--- src/rtl/bus_pkg.sv ---
// Shared bus definitions: arbiter state encoding, default widths and the
// slave address map that the downstream address decoder also uses.
package bus_pkg;

    localparam int ADDR_W_DEF = 16;
    localparam int DATA_W_DEF = 32;

    localparam logic [1:0] ST_IDLE = 2'd0;
    localparam logic [1:0] ST_M0   = 2'd1;
    localparam logic [1:0] ST_M1   = 2'd2;

    typedef enum logic [1:0] {
        IDLE     = ST_IDLE,
        M0_GRANT = ST_M0,
        M1_GRANT = ST_M1
    } arb_state_e;

    // Slave windows seen by the decoder that sits behind the arbiter.
    localparam logic [15:0] SLV0_BASE = 16'h0000;
    localparam logic [15:0] SLV0_LAST = 16'h3FFF;
    localparam logic [15:0] SLV1_BASE = 16'h4000;
    localparam logic [15:0] SLV1_LAST = 16'h7FFF;
    localparam logic [15:0] SLV2_BASE = 16'h8000;
    localparam logic [15:0] SLV2_LAST = 16'hFFFF;

endpackage

--- src/rtl/bus_mux2.sv ---
// Combinational 2:1 bus mux of {req, wr, address, dout}; drives zero on every
// field when neither select is set so an idle bus never carries stale data.
module bus_mux2
    import bus_pkg::*;
#(
    parameter int ADDR_W = ADDR_W_DEF,
    parameter int DATA_W = DATA_W_DEF
) (
    input  logic              sel0_i,
    input  logic              sel1_i,
    input  logic              req0_i,
    input  logic              wr0_i,
    input  logic [ADDR_W-1:0] addr0_i,
    input  logic [DATA_W-1:0] dout0_i,
    input  logic              req1_i,
    input  logic              wr1_i,
    input  logic [ADDR_W-1:0] addr1_i,
    input  logic [DATA_W-1:0] dout1_i,
    output logic              req_o,
    output logic              wr_o,
    output logic [ADDR_W-1:0] addr_o,
    output logic [DATA_W-1:0] dout_o
);

    always_comb begin
        req_o  = 1'b0;
        wr_o   = 1'b0;
        addr_o = '0;
        dout_o = '0;
        if (sel0_i) begin
            req_o  = req0_i;
            wr_o   = wr0_i;
            addr_o = addr0_i;
            dout_o = dout0_i;
        end else if (sel1_i) begin
            req_o  = req1_i;
            wr_o   = wr1_i;
            addr_o = addr1_i;
            dout_o = dout1_i;
        end
    end

endmodule

--- src/rtl/bus_arbiter.sv ---
// Two-master shared-bus arbiter with registered grants and a grant-driven bus mux.
// Define ARB_TENURE_EN to force hand-over after MAX_TENURE cycles when the other master waits.
module bus_arbiter
    import bus_pkg::*;
#(
    parameter int ADDR_W     = ADDR_W_DEF,
    parameter int DATA_W     = DATA_W_DEF,
    parameter int MAX_TENURE = 16
) (
    input  logic              clk,
    input  logic              reset,
    input  logic              m0_req,
    input  logic              m0_wr,
    input  logic [ADDR_W-1:0] m0_address,
    input  logic [DATA_W-1:0] m0_dout,
    input  logic              m1_req,
    input  logic              m1_wr,
    input  logic [ADDR_W-1:0] m1_address,
    input  logic [DATA_W-1:0] m1_dout,
    output logic              m0_grant,
    output logic              m1_grant,
    output logic              m_req,
    output logic              m_wr,
    output logic [ADDR_W-1:0] m_address,
    output logic [DATA_W-1:0] m_dout
);

    if (MAX_TENURE < 2 || MAX_TENURE > 255) begin : g_bad_tenure
        $error("bus_arbiter: MAX_TENURE must lie in 2..255");
    end

    arb_state_e state_q, state_d;
    logic       m0_grant_q, m1_grant_q;
    logic       tenure_up;

`ifdef ARB_TENURE_EN
    logic [7:0] tenure_q, tenure_d;

    assign tenure_up = (tenure_q == 8'(MAX_TENURE - 1));

    // Count only while ownership is unchanged; saturate at the limit so the
    // owner keeps the bus until the other master actually asks for it.
    always_comb begin
        tenure_d = 8'd0;
        if (state_q != IDLE && state_d == state_q)
            tenure_d = tenure_up ? tenure_q : tenure_q + 8'd1;
    end

    always_ff @(posedge clk) begin
        if (reset) tenure_q <= 8'd0;
        else       tenure_q <= tenure_d;
    end
`else
    assign tenure_up = 1'b0;
`endif

    always_comb begin
        state_d = state_q;
        unique case (state_q)
            IDLE: begin
                if (m0_req)      state_d = M0_GRANT;
                else if (m1_req) state_d = M1_GRANT;
            end
            M0_GRANT: begin
                if (m1_req && (!m0_req || tenure_up)) state_d = M1_GRANT;
                else if (!m0_req)                     state_d = IDLE;
            end
            M1_GRANT: begin
                if (m0_req && (!m1_req || tenure_up)) state_d = M0_GRANT;
                else if (!m1_req)                     state_d = IDLE;
            end
            default: state_d = IDLE;
        endcase
    end

    // Grants are registered alongside the state so they are glitch-free.
    always_ff @(posedge clk) begin
        if (reset) begin
            state_q    <= IDLE;
            m0_grant_q <= 1'b0;
            m1_grant_q <= 1'b0;
        end else begin
            state_q    <= state_d;
            m0_grant_q <= (state_d == M0_GRANT);
            m1_grant_q <= (state_d == M1_GRANT);
        end
    end

    assign m0_grant = m0_grant_q;
    assign m1_grant = m1_grant_q;

    bus_mux2 #(
        .ADDR_W (ADDR_W),
        .DATA_W (DATA_W)
    ) u_mux (
        .sel0_i  (m0_grant_q),
        .sel1_i  (m1_grant_q),
        .req0_i  (m0_req),
        .wr0_i   (m0_wr),
        .addr0_i (m0_address),
        .dout0_i (m0_dout),
        .req1_i  (m1_req),
        .wr1_i   (m1_wr),
        .addr1_i (m1_address),
        .dout1_i (m1_dout),
        .req_o   (m_req),
        .wr_o    (m_wr),
        .addr_o  (m_address),
        .dout_o  (m_dout)
    );

endmodule

--- config.mk ---
export PLATFORM = ihp-sg13g2
export DESIGN_NAME = bus_arbiter
export DESIGN_NICKNAME = d
export VERILOG_FILES = /design/src/rtl/bus_pkg.sv /design/src/rtl/bus_mux2.sv /design/src/rtl/bus_arbiter.sv
export SDC_FILE = /design/constraint.sdc
export NUM_CORES = 1
export LEC_CHECK = 0
export BUFFER_PORTS_ARGS = -buffer_cell sg13g2_buf_2
export CAP_MARGIN = 5
export CELL_PAD_IN_SITES_DETAIL_PLACEMENT = 0
export CELL_PAD_IN_SITES_GLOBAL_PLACEMENT = 1
export CORE_MARGIN = 20
export CORE_UTILIZATION = 21
export DETAILED_ROUTE_END_ITERATION = 16
export PLACE_DENSITY_LB_ADDON = 0.1
export SYNTH_ARGS = -nofsm -noshare
export SYNTH_HDL_FRONTEND = slang
export SYNTH_SLANG_ARGS = --single-unit
--- constraint.sdc ---
create_clock -name clk -period 0.9 [get_ports clk]
set_input_delay 0.045 -clock clk [delete_from_list [all_inputs] [get_ports clk]]
set_output_delay 0.045 -clock clk [all_outputs]
set_load 0.1 [all_outputs]
* Word-level counts from Yosys, hierarchy flattened
Index checks and enable logic that the tools add are counted.
** Cells by class
- Mux-type cells :: 15
- Equal/unequal tests :: 4
- Reductions and logical operators :: 5
** Operator list (number)
- $mux W32 :: 2
- $mux W16 :: 2
- $mux W2 :: 6
- $pmux W2 S3 :: 1
- $eq A2 B1 Y1 const B :: 2
- $eq A2 B2 Y1 const B :: 2
- $mux W1 :: 4
- $logic_and A1 B1 Y1 :: 2
- $logic_not A1 Y1 :: 2
- $logic_not A2 Y1 :: 1
** Storage, ports and cells
- Register bits :: 4
- Bits of input ports :: 102
- Logic and storage cells :: 27
- Output and inout port bits :: 52

* Longest topological paths before layout
Gate-level depths: netlist of the first run.
- Depth in word-level cells :: 5
- Mapped depth :: 4

* By module
From an unflattened synthesis of the first run, not the netlist that was laid out.
** Unflattened totals
- Cells, all modules :: 172
- Area total of the unflattened synthesis :: 1585.8 µm²
** By module, submodules not included
- bus_mux2 :: cells each 163, sequential area each 0.0 µm², instances 1, area each 1413.4 µm²
- bus_arbiter :: cells each 9, sequential area each 98.0 µm², instances 1, area each 172.4 µm²

* Least setup slack after synthesis of the first run
No wires, ideal clock.
- Kind :: register -> output
- Start :: reg m1_grant_q, in the netlist m1_grant
- End :: out m_address[10]
- Path slack :: -0.681 ns
- Arrival :: 1.536 ns
- Stages on the path, launching flop included :: 5
- Cell sequence :: dfrbpq_1 -> buf_8 -> buf_8 -> nand2_1 -> o21ai_1
** Between the ends
- Longest elaborated chain between the ends :: 2
** RTL lines
- from (decl) :: RTL line bus_arbiter.sv:33 : logic m0_grant_q, m1_grant_q;
- from (signal assigned) :: RTL line bus_arbiter.sv:85 : m1_grant_q <= (state_d == M1_GRANT);
- $mux W16 :: RTL line bus_mux2.sv:35 : end else if (sel1_i) begin
- $mux W16 :: RTL line bus_mux2.sv:30 : if (sel0_i) begin
- to (decl) :: RTL line bus_arbiter.sv:24 : output logic [ADDR_W-1:0] m_address,
Every way passes these cells.

* Worst setup path in the final report of the first run
- Start :: reg m1_grant_q, in the netlist m1_grant
- End :: out m_address[13]
Same word-level chain as after synthesis.

==> flow_summary.toml, run 1 <==
[worst_setup_path]
path_buf_inv = 3
cp-startpoint = "m1_grant"
critPathCaptureType = "output port"
critical_path_peak_fanout = 8
worstSetupPathType = "reg2out"
critPathMaxStageDelay_ns = 0.22
crit_arrival_ns = 0.96
r2r_start = "m1_grant"
timing.critical_path.slowest_stage_cell = "sg13g2_dfrbpq_2"
type_of_origin_of_the_critical_path = "register"
crit_top_cell = "sg13g2_buf_16"
required_time_of_the_critical_path_ns = 0.85
worstPathCellList = "buf_8, buf_16, nand2_2, o21ai_1, buf_16"
cell_type_group_with_the_largest_total_delay_on_the_critical_path = "buffers and inverters"

[global_route]
grt_pass1_wl_mm = 12.3
grt.overflow.total = 0
largest_net_degree_at_the_start_of_global_routing = 9
antenna_violations_before_repair = 0
first_global_vias = 1626
groute.usage.overall = 0.0699

[synthesis]
synth_mux_area_frac = 0.0109
netlist_instances = 175
synth.yosys.warnings = 1
seq_area_frac_synth = 0.0590
synthesis.area_um2 = 1660
synth_cell_type_count = 13
yosys.area.top_type = "sg13g2_nand2_1"
flop_and_latch_count_out_of_synthesis = 2
synth-compound-area-share = 0.278
synth_comb_area_leader = "simple AND/OR/NAND/NOR gates"
post_syn_area_per_cell_um2 = 9.50
post-synth-top-area-fraction = 0.410
synth_simple_gate_area_share = 0.440
synthXorXnorAreaFrac = 0
synth_area_leaders = "sg13g2_nand2_1 41%, sg13g2_o21ai_1 28%, sg13g2_buf_8 13%"

[routing]
drt_iter0_markers = 45
route.vias.total = 1637
avgViaCountPerCell = 4.59
drtPass1Iterations = 4
total_routed_length_mm = 9.20
drc_errors = 0
ant_nets = 0
route.detailed.wl_per_inst_um = 25.8

[floorplan]
fp.dieArea_um2 = 16600
die_height_um = 129
initial_utilization = 0.225
fp-row-count = 22
die_w_um = 129
number_of_tap_cells_added_at_floorplan = 0
coreArea_um2 = 7380
top_level_ports = 154

[sta]
fanout_violations = 0
worstMarginPinSlew_ns = 0.240
timing.final.setup_violations = 50
whs_ns = 0.0253
final-max-slew-violation-count = 0
achievable-frequency_mhz = 991
max-slew-margin-rel = 0.904
totalNegativeSetupSlack_ns = -3.77
finalHoldViolCount = 0
rsz_0062_raised_after_global_routing = "true"
finClkSkew_ns = 0.000115
layout_worst_path_cycle_share = 1.12
final.setup.worst_slack_ns = -0.110
final_period_minus_worst_setup_slack_ns = 1.01

[pwr]
power_density_nw_per_um2 = 338
leak_pwr_nw = 222
power.ir.vdd_worst_uv = 4110
total_power_mw = 1.82

[cells_and_area]
post_route_cells_drive_above_1_share = 0.571
mostFrequentLayoutCell = "sg13g2_buf_2"
insertedDiodeCount = 0
syn2layout_area_growth_pct = 224
most-common-layout-cells = "108 x sg13g2_buf_2, 79 x sg13g2_nand2_1, 52 x sg13g2_buf_16"
final_net_count = 461
fillers = 346

[run_status]
failed_checks = "negative setup slack"
status = "finished, violations left"

[min_path]
hold_path.class = "in2reg"
worstHoldStart = "reset"

[placed_design]
port_buffers = 153
place.detailed.hpwl_mm = 8.10
place.gp.congestion = 0.599
dp_slack_ns = 0.0110

[cts]
worstSkewPairLatency_ns = 0.15
clock_tree.htree_level_count = 1
path_clk_slew_ns = 0.02
clkSinkCount = 2
cts-hold-fix-buffers = 0
cts-root-buf = "sg13g2_buf_4"
cts_made_buffers = 3
cts_tree = "built"
ctsLongestPathBuffers = 2

[job]
cap_violations = 0
-- Yosys cell counts --
cell type,instances
sg13g2_and2_1,1
sg13g2_buf_16,1
sg13g2_buf_2,6
sg13g2_buf_8,9
sg13g2_dfrbpq_1,2
sg13g2_inv_1,6
sg13g2_mux2_1,1
sg13g2_nand2_1,94
sg13g2_nand2b_2,1
sg13g2_nor2b_1,1
sg13g2_nor3_2,1
sg13g2_o21ai_1,51
sg13g2_tiehi,1
-- state kept, by name, indices dropped and copies added, names as in the netlist --
register and cells:
m0_grant 1, m1_grant 1
-- what timing repair did --
item	CTS	global route
setup endpoints to repair	50	51
resized for setup	40	13
setup buffers	8	3
pin swaps	52	18
-- routing by layer --
| metal | wire [µm] | GRT usage | up-vias |
|---|---|---|---|
| Metal1 | - | - | 924 |
| Metal2 | 5250 | 0.179 | 697 |
| Metal3 | 3930 | 0.109 | 14 |
| Metal4 | 24 | 0 | 2 |
| Metal5 | 3 | 0 | - |
-- path summary, 6_finish.rpt --
path / slack (ns) / cells after the start / end
worst max-delay path: -0.11 / 5 / m_address[13]
worst min-delay path: 0.03 / 2 / m1_grant
worst max register to register: 0.06 / 4 / m1_grant
worst min register to register: 0.53 / 3 / m1_grant
-- kinds of logic (layout without fill, tap and decap cells) --
kind of cell    Yosys count  count (layout)
compound gates           51              51
simple gates             98              98
buf+inv                  22             203
mux                       1               1
other cells               1               2
flops                     2               2
-- area by class of cell --
cell class | instances | area, µm² | share of cell area
clock buffers | 3 | 43.5 | 0.00809
inverters | 6 | 32.7 | 0.00606
multi-input cells | 150 | 1270 | 0.235
flip-flops and latches | 2 | 102 | 0.0189
tie cells | 2 | 14.5 | 0.00270
repair buffers | 194 | 3930 | 0.729
-- power by group --
group          switching [mW]  total [mW]  internal [mW]
logic                   0.763        1.53          0.764
registers             0.00731       0.135          0.127
clock network          0.0351       0.156          0.120
total                   0.805        1.82           1.01
-- stage by stage --
stage	util	instance area, µm²	instances
floorplan	-	1720	176
global placement	0.667	4920	344
detailed placement	0.667	4920	344
CTS	0.713	5270	355
global route	0.729	5390	357
finish	0.729	5390	357
Power figures use the tool's default switching activity.
==> inputs of run 2 (changes only) <==
ABC_CLOCK_PERIOD_IN_PS = 900   (was default)
CELL_PAD_IN_SITES_DETAIL_PLACEMENT = 1   (was 0)
==> flow_summary.toml, run 2 (synthesis results as in run 1) <==
[worst_setup_path]
required_time_of_the_critical_path_ns = 0.85
r2r_cells = 4
worstSetupPathType = "reg2out"
crit_arrival_ns = 1.08
type_of_origin_of_the_critical_path = "register"
critPathCaptureType = "output port"
critical_path_peak_fanout = 8

[sta]
finClkSkew_ns = 0.00188
timing.final.setup_violations = 50
layout_worst_path_cycle_share = 1.25
fanout_violations = 0
final_period_minus_worst_setup_slack_ns = 1.13
max-slew-margin-rel = 0.894
finalHoldViolCount = 0
whs_ns = 0.0263
final.setup.worst_slack_ns = -0.225
rsz_0062_raised_after_global_routing = "true"
final-max-slew-violation-count = 0
achievable-frequency_mhz = 889
worstMarginPinSlew_ns = 0.266

[global_route]
grt_pass1_wl_mm = 13.4
antenna_violations_before_repair = 0
grt.overflow.total = 0
largest_net_degree_at_the_start_of_global_routing = 9
groute.usage.overall = 0.0763
first_global_vias = 1725

[floorplan]
fp.dieArea_um2 = 16600
top_level_ports = 154
number_of_tap_cells_added_at_floorplan = 0
coreArea_um2 = 7380
initial_utilization = 0.225
die_height_um = 129
die_w_um = 129
fp-row-count = 22

[routing]
detailroute.wirelength.metal4_um = 186
route.detailed.wl_per_inst_um = 37.7
drtPass1Iterations = 4
metal2Wirelength_mm = 8.31
route.vias.total = 1926
avgViaCountPerCell = 5.38
drc_errors = 0
total_routed_length_mm = 13.5
detailroute.wirelength.metal3_mm = 5.01
drt_iter0_markers = 90
ant_nets = 0

[pwr]
clkPwrFrac = 0.085
register_share_of_total_power = 0.069
power.switching_mw = 0.881
power.ir.vdd_worst_uv = 7670
combinational_power_share = 0.846
swShare = 0.451
leak_pwr_nw = 171
cellInternalPower_mw = 1.07
power_density_nw_per_um2 = 342

[cells_and_area]
final_cell_count_no_fill = 358
insertedDiodeCount = 0
syn2layout_area_growth_pct = 244
mostFrequentLayoutCell = "sg13g2_buf_2"
post_route_cells_drive_above_1_share = 0.615
most-common-layout-cells = "105 x sg13g2_buf_2, 67 x sg13g2_nand2_1, 59 x sg13g2_buf_16"
final_net_count = 462
finalInstanceArea_um2 = 5720
fillers = 429

[placed_design]
place.gp.congestion = 0.599
dp_cells = 344
place.detailed.hpwl_mm = 8.81
postPlaceCellArea_um2 = 4920
dp_slack_ns = 0.0111
port_buffers = 153

[min_path]
worst_hold_path_cells = 2
hold_path.class = "in2reg"

[cts]
cts_tree = "built"
worstSkewPairLatency_ns = 0.16
clkSinkCount = 2
clock_tree.htree_level_count = 1
path_clk_slew_ns = 0.03
cts_made_buffers = 3
ctsLongestPathBuffers = 2
cts-root-buf = "sg13g2_buf_4"

[job]
cap_violations = 0

[run_status]
failed_checks = "negative setup slack"
status = "finished, violations left"
run 2: cell count changes in the layout (fill, tap and decap cells not counted):
cell,before,now
sg13g2_buf_1,12,9
sg13g2_buf_16,52,59
sg13g2_buf_2,108,105
sg13g2_buf_4,5,3
sg13g2_buf_8,20,22
sg13g2_nand2_1,79,67
sg13g2_nand2_2,15,27
run 2: routing by layer:
metal,part of all wire,global-route usage,vias to the layer above
Metal1,-,-,926
Metal2,0.62,0.198,961
Metal3,0.37,0.117,39
Metal4,0.014,0,0
Metal5,0,0,-
run 2: path summary, 6_finish.rpt:
kind	slack [ns]	startpoint	end
worst min-delay path	0.03	reset	m1_grant
worst max-delay path	-0.23	m1_grant	m_dout[0]
worst min register to register	0.53	m0_grant	m1_grant
worst max register to register	0.11	m1_grant	m1_grant
run 2: repair_timing:
action,in CTS,in global routing
resized for setup,32,54
pin swaps,52,42
setup buffers,5,7
setup endpoints to repair,50,50
hold buffers,0,0
run 2: layout make-up:
| type | count | area [µm²] | share of cell area |
|---|---|---|---|
| timing repair buffer | 195 | 4210 | 0.737 |
| sequential | 2 | 102 | 0.0178 |
| multi-input combinational | 150 | 1310 | 0.229 |
| clock buffer | 3 | 43.5 | 0.00762 |
| tie | 2 | 14.5 | 0.00254 |
| inverter | 6 | 32.7 | 0.00571 |
run 2: metrics by stage:
stage | util | total power, mW | TNS [ns]
floorplan | - | 0.803 | -24.35
global placement | 0.667 | 1.57 | 0
detailed placement | 0.667 | 1.58 | 0
CTS | 0.701 | 1.79 | -4.55
global route | 0.774 | 2.01 | -9.42
finish | 0.774 | 1.95 | -6.67
run 2: worst max-delay path, cell delays in order, from the launching register on:
cell	delay (ns)
sg13g2_dfrbpq_2	0.23
sg13g2_buf_1	0.12
sg13g2_buf_8	0.10
sg13g2_nand2_1	0.09
sg13g2_o21ai_1	0.23
sg13g2_buf_16	0.15
run 2: power by group through the flow:
stage          logic, mW  clock network, mW  registers (mW)
3_5_place_dp        1.45                  0           0.134
4_1_cts             1.49              0.165           0.134
3_3_place_gp        1.43                  0           0.133
6_report            1.65              0.166           0.135
2_1_floorplan      0.658                  0           0.146
5_1_grt             1.70              0.177           0.136
==> inputs of run 3 (changes only) <==
--- a/config.mk
+++ b/config.mk
@@ -7,5 +7,5 @@
 export LEC_CHECK = 0
 export ABC_CLOCK_PERIOD_IN_PS = 900
-export BUFFER_PORTS_ARGS = -buffer_cell sg13g2_buf_2
+export BUFFER_PORTS_ARGS = -buffer_cell sg13g2_buf_4
 export CAP_MARGIN = 5
 export CELL_PAD_IN_SITES_DETAIL_PLACEMENT = 1
@@ -14,4 +14,5 @@
 export CORE_UTILIZATION = 21
 export DETAILED_ROUTE_END_ITERATION = 16
+export GPL_TIMING_DRIVEN = 0
 export PLACE_DENSITY_LB_ADDON = 0.1
 export SYNTH_ARGS = -nofsm -noshare
==> constraint.sdc (replaced) <==
create_clock -name clk -period 0.9 [get_ports clk]
set_input_delay 0.09 -clock clk [delete_from_list [all_inputs] [get_ports clk]]
set_output_delay 0.09 -clock clk [all_outputs]
set_load 0.1 [all_outputs]
==> flow_summary.toml, run 3 (synthesis results as in run 1) <==
[run_status]
status = "finished, violations left"
failed_checks = "negative setup slack"

[pwr]
total_power_mw = 1.84
leak_pwr_nw = 173
power_density_nw_per_um2 = 337
power.ir.vdd_worst_uv = 4050

[cells_and_area]
syn2layout_area_growth_pct = 228
post_route_cells_drive_above_1_share = 0.646
final_net_count = 466
final_cell_count_no_fill = 362
finalInstanceArea_um2 = 5450
insertedDiodeCount = 0
final_util = 0.738
most-common-layout-cells = "109 x sg13g2_buf_4, 62 x sg13g2_buf_8, 60 x sg13g2_nand2_1"
mostFrequentLayoutCell = "sg13g2_buf_4"

[worst_setup_path]
type_of_origin_of_the_critical_path = "register"
crit_top_cell = "sg13g2_buf_8"
path_buf_inv = 5
worstSetupPathType = "reg2out"
critical_path_peak_fanout = 8
worstPathCellList = "buf_1, buf_8, buf_8, buf_8, nand2_1, o21ai_1, buf_8"
cell_type_group_with_the_largest_total_delay_on_the_critical_path = "buffers and inverters"
critPathCaptureType = "output port"
timing.critical_path.slowest_stage_cell = "sg13g2_dfrbpq_2"
critPathMaxStageDelay_ns = 0.25
required_time_of_the_critical_path_ns = 0.81
crit_arrival_ns = 1.10

[placed_design]
postPlaceCellArea_um2 = 4050
port_buffers = 153
place.detailed.hpwl_mm = 9.00
dp_cells = 344
place.gp.congestion = 0.599
dp_slack_ns = -0.406

[sta]
final-max-slew-violation-count = 0
fanout_violations = 0
totalNegativeSetupSlack_ns = -10.70
whs_ns = 0.0638
final_period_minus_worst_setup_slack_ns = 1.19
finalHoldViolCount = 0
achievable-frequency_mhz = 843
layout_worst_path_cycle_share = 1.32
finClkSkew_ns = 0.00438
max-slew-margin-rel = 0.927
final.setup.worst_slack_ns = -0.286
worstMarginPinSlew_ns = 0.183
rsz_0062_raised_after_global_routing = "true"
timing.final.setup_violations = 50

[cts]
clock_tree.htree_level_count = 1
path_clk_slew_ns = 0.03
worstSkewPairLatency_ns = 0.16
cts_tree = "built"
cts-hold-fix-buffers = 0
cts_made_buffers = 3
ctsLongestPathBuffers = 2
cts-root-buf = "sg13g2_buf_4"
clkSinkCount = 2

[routing]
drt_iter0_markers = 152
drtPass1Iterations = 5
ant_nets = 0
avgViaCountPerCell = 5.65
route.detailed.wl_per_inst_um = 39.6
drc_errors = 0
total_routed_length_mm = 14.3
route.vias.total = 2045

[floorplan]
fp.dieArea_um2 = 16600
top_level_ports = 154
die_w_um = 129
initial_utilization = 0.225
fp-row-count = 22
coreArea_um2 = 7380
die_height_um = 129
number_of_tap_cells_added_at_floorplan = 0

[global_route]
largest_net_degree_at_the_start_of_global_routing = 9
first_global_vias = 1991
antenna_violations_before_repair = 0
grt.overflow.total = 0
grt_pass1_wl_mm = 17.9
groute.usage.overall = 0.103

[job]
cap_violations = 0

[min_path]
hold_path.class = "in2reg"
[run 3: final cells by class]
class                   instances  area, µm²
repair buffers                185       3490
fillers                       465       1930
multi-input cells             150       1340
plain buffers                  14        432
flip-flops and latches          2        102
clock buffers                   3       43.5
inverters                       6       32.7
tie cells                       2       14.5
[run 3: worst reg2reg max path, stage delays in order, from the launching register on]
cell and delay (ns):
sg13g2_dfrbpq_2 0.20, sg13g2_buf_8 0.08, sg13g2_buf_16 0.08, sg13g2_buf_16 0.07, sg13g2_buf_1 0.07, sg13g2_mux2_1 0.16, sg13g2_nor3_2 0.06
[run 3: power by group]
group          switching (mW)  total, mW  internal (mW)
Sequential            0.00653      0.134          0.127
Clock                  0.0486      0.170          0.121
Combinational           0.811       1.53          0.723
Total                   0.866       1.84          0.971
[run 3: final timing paths]
path | from | endpoint | slack (ns) | cells after the start
setup / recovery | m0_grant | m_address[8] | -0.29 | 7
hold / removal | reset | m1_grant | 0.06 | 2
setup reg to reg | m1_grant | m1_grant | 0.04 | 6
hold reg to reg | m1_grant | m0_grant | 0.62 | 4
[run 3: layer usage]
metal | share of wire | routed length [µm] | GRT usage | vias up
Metal5 | 0.00021 | 3 | 0 | -
Metal4 | 0.036 | 514 | 0.00258 | 2
Metal3 | 0.38 | 5460 | 0.138 | 64
Metal2 | 0.58 | 8360 | 0.293 | 1041
Metal1 | - | - | - | 938
[run 3: repair_timing]
item	CTS	global route
endpoints found under the setup margin	52	50
pin swaps	42	23
resized for setup	124	36
setup buffers	11	8
cloned	0	0
